`config.mk`:
```
export PLATFORM = ihp-sg13g2
export DESIGN_NAME = imem_loader
export DESIGN_NICKNAME = d
export VERILOG_FILES = /design/src/rtl/imem_loader_pkg.sv /design/src/rtl/imem_word_packer.sv /design/src/rtl/imem_loader.sv
export SDC_FILE = /design/constraint.sdc
export NUM_CORES = 1
export LEC_CHECK = 0
export BUFFER_PORTS_ARGS = -buffer_cell sg13g2_buf_2
export CAP_MARGIN = 5
export CORE_MARGIN = 20
export CORE_UTILIZATION = 52
export DETAILED_ROUTE_END_ITERATION = 8
export MAX_ROUTING_LAYER = Metal4
export PLACE_DENSITY_LB_ADDON = 0.08
export SLEW_MARGIN = 25
export SYNTH_ARGS = -nofsm -noshare
export SYNTH_HDL_FRONTEND = slang
export SYNTH_SLANG_ARGS = --single-unit
export TNS_END_PERCENT = 30
```
`constraint.sdc`:
```
create_clock -name clk -period 1.5 [get_ports clk]
set_clock_uncertainty 0.2 [all_clocks]
set_input_delay 0.225 -clock clk [delete_from_list [all_inputs] [get_ports clk]]
set_output_delay 0.225 -clock clk [all_outputs]
set_load 0.02 [all_outputs]
```
`src/rtl/imem_loader_pkg.sv`:
```
// Shared definitions for the boot-time instruction-memory loader:
// FSM state encodings, stream framing constants and the header check.
package imem_loader_pkg;

  typedef enum logic [2:0] {
    LD_IDLE  = 3'd0,
    LD_HDR   = 3'd1,
    LD_LOAD  = 3'd2,
    LD_WRITE = 3'd3,
    LD_DONE  = 3'd4,
    LD_ERROR = 3'd5
  } ld_state_e;

  localparam int HDR_BYTES      = 2;
  localparam int BYTES_PER_WORD = 4;
  localparam int HDR_W          = $clog2(HDR_BYTES);
  localparam int LANE_W         = $clog2(BYTES_PER_WORD);

  // A word count is usable when it is non-zero and fits the IM (full depth allowed).
  function automatic logic hdr_count_ok(input logic [15:0] n, input int addr_w);
    return (n != 16'd0) && ({16'd0, n} <= (32'd1 << addr_w));
  endfunction

endpackage

```
`src/rtl/imem_word_packer.sv`:
```
// Collects four stream bytes into one big-endian instruction word.
// The first byte of each group ends up in bits [31:24].
module imem_word_packer
  import imem_loader_pkg::*;
(
  input  logic        clk,
  input  logic        reset,
  input  logic        clear,
  input  logic        strobe,
  input  logic [7:0]  byte_in,
  output logic        word_ready,
  output logic [31:0] word
);

  logic [LANE_W-1:0] lane;
  logic [31:0]       shreg;

  always_ff @(posedge clk) begin
    if (reset || clear) begin
      lane <= '0;
    end else if (strobe) begin
      lane <= lane + LANE_W'(1);
    end
  end

  // Shifting left places earlier bytes in the more significant lanes.
  always_ff @(posedge clk) begin
    if (strobe) begin
      shreg <= {shreg[23:0], byte_in};
    end
  end

  assign word_ready = strobe && (lane == LANE_W'(BYTES_PER_WORD - 1));
  assign word       = shreg;

endmodule

```
`src/rtl/imem_loader.sv`:
```
// Boot loader: parses a 2-byte word-count header, writes the image into IM
// at word addresses 0..N-1, then releases the core from reset.
module imem_loader
  import imem_loader_pkg::*;
#(
  parameter int          ADDR_W      = 10,
  parameter int unsigned TIMEOUT_CYC = 65535
) (
  input  logic              clk,
  input  logic              reset,
  input  logic              start,
  input  logic [7:0]        byte_in,
  input  logic              byte_valid,
  output logic              byte_ready,
  output logic              im_we,
  output logic [ADDR_W-1:0] im_addr,
  output logic [31:0]       im_wdata,
  output logic              cpu_reset,
  output logic              done,
  output logic              error,
  output logic [ADDR_W:0]   word_count
);

  localparam int CNT_W = ADDR_W + 1;
  localparam int TMO_W = (TIMEOUT_CYC < 2) ? 1 : $clog2(TIMEOUT_CYC + 1);
  localparam logic [TMO_W-1:0] TMO_LAST =
    TMO_W'((TIMEOUT_CYC == 0) ? 0 : TIMEOUT_CYC - 1);
  localparam logic [HDR_W-1:0] HDR_LAST = HDR_W'(HDR_BYTES - 1);

  ld_state_e         state, next_state;
  logic              accept;
  logic              tmo_hit;
  logic              load_start;
  logic [HDR_W-1:0]  hdr_idx;
  logic [15:0]       n_words;
  logic [TMO_W-1:0]  tmo_cnt;
  logic              word_ready;
  logic [31:0]       word;

  assign accept     = byte_valid && byte_ready;
  assign load_start = (state == LD_IDLE) && start;
  // Abort on the idle cycle that would bring the counter up to TIMEOUT_CYC.
  assign tmo_hit    = (TIMEOUT_CYC != 0) && !accept && (tmo_cnt == TMO_LAST);

  imem_word_packer u_packer (
    .clk        (clk),
    .reset      (reset),
    .clear      (load_start),
    .strobe     (accept && (state == LD_LOAD)),
    .byte_in    (byte_in),
    .word_ready (word_ready),
    .word       (word)
  );

  always_comb begin
    next_state = state;
    case (state)
      LD_IDLE:  if (start) next_state = LD_HDR;
      LD_HDR: begin
        if (accept && (hdr_idx == HDR_LAST)) begin
          next_state = hdr_count_ok({n_words[7:0], byte_in}, ADDR_W) ? LD_LOAD : LD_ERROR;
        end else if (tmo_hit) begin
          next_state = LD_ERROR;
        end
      end
      LD_LOAD: begin
        if (word_ready)   next_state = LD_WRITE;
        else if (tmo_hit) next_state = LD_ERROR;
      end
      LD_WRITE: next_state = ((32'(word_count) + 32'd1) == 32'(n_words)) ? LD_DONE : LD_LOAD;
      LD_DONE:  next_state = LD_DONE;
      LD_ERROR: next_state = LD_ERROR;
      default:  next_state = LD_IDLE;
    endcase
  end

  // Status outputs are registered from the next state so they line up with it.
  always_ff @(posedge clk) begin
    if (reset) begin
      state      <= LD_IDLE;
      byte_ready <= 1'b0;
      done       <= 1'b0;
      error      <= 1'b0;
      cpu_reset  <= 1'b1;
      word_count <= '0;
      hdr_idx    <= '0;
      tmo_cnt    <= '0;
    end else begin
      state      <= next_state;
      byte_ready <= (next_state == LD_HDR) || (next_state == LD_LOAD);
      done       <= (next_state == LD_DONE);
      error      <= (next_state == LD_ERROR);
      cpu_reset  <= (next_state != LD_DONE);
      if (load_start) begin
        word_count <= '0;
        hdr_idx    <= '0;
      end else begin
        if (state == LD_WRITE)         word_count <= word_count + CNT_W'(1);
        if ((state == LD_HDR) && accept) hdr_idx  <= hdr_idx + HDR_W'(1);
      end
      if (((state == LD_HDR) || (state == LD_LOAD)) && !accept) begin
        tmo_cnt <= tmo_cnt + TMO_W'(1);
      end else begin
        tmo_cnt <= '0;
      end
    end
  end

  always_ff @(posedge clk) begin
    if ((state == LD_HDR) && accept) begin
      n_words <= {n_words[7:0], byte_in};
    end
  end

  assign im_we    = (state == LD_WRITE);
  assign im_addr  = im_we ? word_count[ADDR_W-1:0] : '0;
  assign im_wdata = im_we ? word : '0;

endmodule
```
==> impl_metrics.toml, run 1 <==
[outcome]
run_status = "finished with violations"
violations = "max-fanout violations, negative setup slack"

[place]
placed_area_sq_mm = 0.00934
routabilityCongestion = 0.583
portBuffers = 69
detailedPlacementHpwl_mm = 11.1
numPlacedInstances = 611
pre_cts_ws_ps = -97.2

[critical_path]
ff2ff_setup_slack_ps = -90
r2r.worst_path.cells = 8
criticalPathCategory = "reg2out"
worst_r2r_endpoint = "cpu_reset"
critical_path.max_fanout = 8
worst-endpoint-required_ps = 1070
crit_path_start = "state[1]"
timing.critical_path.to = "im_wdata[3]"
sort_of_element_at_the_start_of_the_critical_path = "flop"
regToRegStartpoint = "word_count[3]"
critical_path_arrival_ps = 1220
worstSetupEndpointType = "output pin"

[yosys]
postSynthCellCount = 413
yosysWarnings = 1
synth_sequential_area_ratio_pct = 52.8
syn_area_sq_mm = 0.00788
post-synth-top-area-fraction_pct = 52.8
post_synth.cell_area_avg_sq_um = 19.1
distinct_cells_synth = 32
number_of_synthesized_register_bits = 85
synth_top_cell_by_area = "sg13g2_dfrbpq_1"
yosys.cell_count.top_type = "sg13g2_dfrbpq_1"
synth_common_cells = "85 x sg13g2_dfrbpq_1, 49 x sg13g2_mux2_1, 46 x sg13g2_and2_1, 46 x sg13g2_nor2_1, 21 x sg13g2_nand2_1"
ys_dominant_reg_cell = "sg13g2_dfrbpq_1"
synth_area_leaders = "sg13g2_dfrbpq_1 53%, sg13g2_mux2_1 11%, sg13g2_and2_1 5.3%"

[detailed_routing]
detail_route.drc_violations = 0
drt_pass1_iterations = 4
routed_wirelength_mm = 14.6
detail_route_antenna_nets = 0
drt-initial-drc-count = 150
route.detailed.wl_per_inst_um = 22.2
routed-via-count = 3422
detail_route.vias_per_cell = 5.18

[sta]
final_hold_viol_count = 0
worstMarginPinSlew_ps = 235
grt_setup_unrepaired = "yes"
setup_viol = 49
finalWorstPathRequiredPeriod_ps = 1640
final_critical_path_setup_slack_ps = -142
drv_slew = 0
post_route_worst_hold_slack_ps = 17.6
peak_clock_frequency_supported_by_timing_mhz = 609
drv_fanout = 1
finalCritPeriodShare_pct = 109
max-slew-margin-rel_pct = 90.6

[power]
vdd_ir_drop_max_mv = 9.03
p_clk_share_pct = 27.3
sw_frac_of_total_pct = 17.6
power.combinational.fraction_pct = 8.3
areal_power_density_over_the_cells_mw_per_mm2 = 494
netSwitchingPower_uw = 923
static-leakage-power_nw = 317
p_int_mw = 4.33
power_frac_seq_pct = 64.4

[floorplanning]
num_rows = 31
vert_die_dim_um = 163
floorplan.io_pins = 70
core_sq_mm = 0.0144
effective_utilization_at_floorplan_pct = 54.7
nWellTaps = 0
die_ar_sq_mm = 0.0266
die_w_um = 163

[cts]
cts-htree-levels = 4
numCtsBuffers = 17
clock-sinks = 85
clock_path_buffers = 2
insertion_delay_ps = 340
cts.root.buffer_cell = "sg13g2_buf_4"
cts_tree = "done"
clk_pin_slew_ps = 40

[layout]
final_core_utilization_pct = 73.9
layout.cell_area.non_filler_sq_mm = 0.0106
stdcell_count = 660
layout-drive-gt1-share_pct = 21.4
insertedDiodeCount = 0
layout-area-overhead-vs-synth_pct = 35.0
fin_nets = 663

[grt]
grt_antenna_before_repair = 0
wire_length_of_the_first_global_routing_pass_mm = 23.1
grt_max_degree = 17
total_overflow_reported_by_the_global_router = 0
grt_pass1_vias = 3684
global_route.usage.total_pct = 10.5

[hold_path]
worstHoldPathType = "in2reg"

[flow_run]
max_cap_violations = 0
flip-flops by register name (all words and copies together) (netlist names), 2 cells and up:
name,cells
n_words,16
u_packer.word,32
tmo_cnt,16
word_count,11
state,3
u_packer.lane,2
cells by family after synthesis:
| group | share of synthesized area (%) |
|---|---|
| and+or+nand+nor | 20.5 |
| buffers and inverters | 5.04 |
| xor gates and xnor gates | 7.00 |
| DFF | 52.8 |
| other | 0.0921 |
| AOI/OAI and AO/OA | 2.99 |
| muxes | 11.5 |
timing repair:
action | CTS | global route
hold buffers | 9 | 0
pin swaps | 4 | 2
setup endpoints to repair | 52 | 52
setup buffers | 9 | 3
resized for setup | 42 | 34
endpoints found under the hold margin | 22 | 0
power groups by stage:
stage          clock, mW  combinational [mW]  sequential, mW
6_report            1.43               0.439            3.38
5_1_grt             1.54               0.482            3.40
4_1_cts             1.45               0.415            3.39
3_5_place_dp           0               0.397            3.42
3_3_place_gp           0               0.389            3.41
2_1_floorplan          0               0.318            3.37
per-layer routing:
metal	vias up	share of wire (%)	wire (um)	global-route usage, %
Metal1	1853	-	-	-
Metal2	1525	60	8770	20.3
Metal5	-	0	0	-
Metal4	0	1.5	225	0
Metal3	44	39	5630	11.1
critical path: stages, from the launching register on:
cell             delay [ps]
sg13g2_dfrbpq_2         200
sg13g2_nor2b_2          110
sg13g2_and2_2           170
sg13g2_buf_8            120
sg13g2_buf_8             80
sg13g2_and2_1           100
sg13g2_buf_2            100
worst min-delay path by stage:
| stage | from | slack, ps | cells after the start | to |
|---|---|---|---|---|
| 5_1_grt | byte_valid | 9 | 4 | state[1] |
| 2_1_floorplan | reset | 80 | 1 | state[0] |
| 4_1_cts | byte_valid | 10 | 4 | state[1] |
| 6_report | byte_valid | 20 | 4 | state[1] |
| 3_3_place_gp | u_packer.word[30] | 110 | 1 | u_packer.word[30] |
| 3_5_place_dp | u_packer.word[30] | 110 | 1 | u_packer.word[30] |
placed cells by master (no fill, tap or decap), drive strengths merged, types with 13 or more instances in the layout:
master  synthesis  routed
buf            28     171
tiehi           1      85
dfrbpq         85      85
mux2           50      50
nor2           46      46
and2           46      46
nand2          21      21
xnor2          19      19
xor2           19      19
inv             6      17
nand3          13      13
per-stage QoR:
step | setup TNS (ps) | power, mW
2_1_floorplan | -401 | 3.69
3_3_place_gp | -231 | 3.80
3_5_place_dp | -332 | 3.82
4_1_cts | -4850 | 5.26
5_1_grt | -8770 | 5.42
6_report | -5020 | 5.26
final cells by class:
type | count | area [sq um]
Clock buffer | 17 | 392
Clock inverter | 11 | 59.9
Fill cell | 635 | 3760
Inverter | 6 | 32.7
Multi-Input combinational cell | 293 | 3380
Sequential cell | 85 | 4170
Tie cell | 85 | 617
Timing Repair Buffer | 163 | 1980
Power figures use the tool's default switching activity.
==> run 2, diff against run 1 <==
--- a/config.mk
+++ b/config.mk
@@ -16,4 +16,4 @@
 export SYNTH_ARGS = -nofsm -noshare
 export SYNTH_HDL_FRONTEND = slang
 export SYNTH_SLANG_ARGS = --single-unit
-export TNS_END_PERCENT = 30
+export TNS_END_PERCENT = 10
==> constraint.sdc (replaced) <==
create_clock -name clk -period 1.5 [get_ports clk]
set_clock_uncertainty 0.2 [all_clocks]
set_input_delay 0.075 -clock clk [delete_from_list [all_inputs] [get_ports clk]]
set_output_delay 0.075 -clock clk [all_outputs]
set_load 0.02 [all_outputs]
==> impl_metrics.toml, run 2 (same netlist as run 1, synthesis figures left out) <==
[sta]
grt_setup_unrepaired = "yes"
post_route_worst_hold_slack_ps = 73.8
finalWorstPathRequiredPeriod_ps = 1560
max-slew-margin-rel_pct = 89.6
final_critical_path_setup_slack_ps = -59.2
final_hold_viol_count = 0
drv_slew = 0
drv_fanout = 1
finalCritPeriodShare_pct = 104
worstMarginPinSlew_ps = 262
setup_viol = 5
peak_clock_frequency_supported_by_timing_mhz = 641

[power]
areal_power_density_over_the_cells_mw_per_mm2 = 516
static-leakage-power_nw = 331
vdd_ir_drop_max_mv = 14.8

[cts]
numCtsBuffers = 17
cts-htree-levels = 4
clock_path_buffers = 2
insertion_delay_ps = 330
clk_pin_slew_ps = 30
cts_tree = "done"
clock-sinks = 85
cts.root.buffer_cell = "sg13g2_buf_4"

[layout]
flip_flop_count_of_the_largest_register_after_layout = 32
layout.cell_area.non_filler_sq_mm = 0.0101
final.fill_count = 676
insertedDiodeCount = 0
layout-area-overhead-vs-synth_pct = 28.8
layout-drive-gt1-share_pct = 20.1
fin_nets = 640
mostFrequentLayoutCell = "sg13g2_tiehi"
layout.cells.most_common_list = "85 x sg13g2_tiehi, 79 x sg13g2_dfrbpq_1, 75 x sg13g2_buf_2"

[critical_path]
critical_path.max_fanout = 4
critical_path_arrival_ps = 1580
cp_top_family = "simple AND/OR/NAND/NOR gates"
crit_chain = "and4_2, buf_8, and3_1, mux2_1, nand2_2, a221oi_1, a21oi_2, or2_1"
crit_path_buffers_inverters = 1
sort_of_element_at_the_start_of_the_critical_path = "flop"
criticalPathCategory = "reg2reg"
worst_r2r_endpoint = "cpu_reset"
ff2ff_setup_slack_ps = -60
regToRegStartpoint = "word_count[3]"
worst-endpoint-required_ps = 1520
r2r.worst_path.cells = 8
critPathSlowestCell = "sg13g2_and4_2"
crit_path_start = "word_count[3]"
worstSetupEndpointType = "flop"
critPathMaxStageDelay_ps = 210

[hold_path]
min_to = "state[0]"
hp-start = "reset"
worstHoldPathType = "in2reg"
min_delay_path_depth = 3

[outcome]
violations = "max-fanout violations, negative setup slack"
run_status = "finished with violations"

[detailed_routing]
drt-initial-drc-count = 152
routedLengthmetal2_mm = 8.69
dr_wl_metal4_um = 406
detail_route.vias_per_cell = 5.20
route.detailed.wl_per_inst_um = 23.0
drt_pass1_iterations = 4
routed-via-count = 3311
detail_route.drc_violations = 0
routed_wirelength_mm = 14.6
detail_route_antenna_nets = 0
dr_wl_metal3_mm = 5.54

[floorplanning]
floorplan.io_pins = 70
num_rows = 31
nWellTaps = 0
die_w_um = 163
vert_die_dim_um = 163
core_sq_mm = 0.0144
die_ar_sq_mm = 0.0266
effective_utilization_at_floorplan_pct = 54.7

[grt]
total_overflow_reported_by_the_global_router = 0
wire_length_of_the_first_global_routing_pass_mm = 22.6
grt_max_degree = 17
grt_pass1_vias = 3459
global_route.usage.total_pct = 10.4
grt_antenna_before_repair = 0

[place]
detailedPlacementHpwl_mm = 11.3
portBuffers = 69
routabilityCongestion = 0.585
placed_area_sq_mm = 0.00924

[flow_run]
max_cap_violations = 0
-- run 2: cell types whose count changed in the layout (fill, tap and decap cells not counted), sizes merged --
cell / change
buf: -25
dlygate4sd3: +2
-- run 2: worst register-to-register path, stage by stage (launching register included) --
cell and delay [ps]:
sg13g2_dfrbpq_1 180, sg13g2_and4_2 210, sg13g2_buf_8 90, sg13g2_and3_1 140
sg13g2_mux2_1 120, sg13g2_nand2_2 60, sg13g2_a221oi_1 180, sg13g2_a21oi_2 140
sg13g2_or2_1 120
-- run 2: what timing repair did --
action,in CTS,in global routing
hold buffers,11,0
pin swaps,5,10
gates resized for setup,17,21
endpoints found under the setup margin,46,48
hold endpoints to repair,37,0
setup buffers,2,0
-- run 2: power breakdown --
part           total (mW)  internal, mW  switching [mW]
Combinational       0.417         0.226           0.192
Sequential           3.39          3.28           0.115
Clock                1.42         0.825           0.599
Total                5.24          4.33           0.906
-- run 2: per-stage QoR --
stage	util [%]	std cells	total power [mW]	setup slack, ps	setup TNS [ps]
3_5_place_dp	64.2	596	3.81	-54.0	-148
2_1_floorplan	-	497	3.69	-128	-347
6_report	70.5	637	5.24	-59.2	-131
5_1_grt	70.5	637	5.41	-129	-2220
3_3_place_gp	64.2	596	3.79	-1.38	-1.38
4_1_cts	69.2	637	5.25	-28.5	-43.1
-- run 2: layout make-up --
cell class              instances  area [sq um]  share of cell area [%]
clock buffers                  17           392                    3.86
clock inverters                11          59.9                   0.590
inverters                       6          32.7                   0.322
multi-input cells             293          3370                    33.2
flip-flops and latches         85          4170                    41.1
tie cells                      85           617                    6.08
repair buffers                140          1500                    14.8
-- run 2: worst max-delay path by stage --
stage / endpoint / slack [ps] / cells past startpoint
after detailed placement: cpu_reset / -50 / 8
final: cpu_reset / -60 / 8
after CTS: cpu_reset / -30 / 8
after global placement: cpu_reset / -1 / 8
after global routing: cpu_reset / -130 / 7
after floorplan: cpu_reset / -130 / 9
-- run 2: metal layers --
layer   up-vias  global-route usage [%]  share of wire (%)
Metal4        0                       0                2.8
Metal5        -                       -                  0
Metal2     1439                    20.8                 59
Metal3       63                    10.4                 38
Metal1     1809                       -                  -
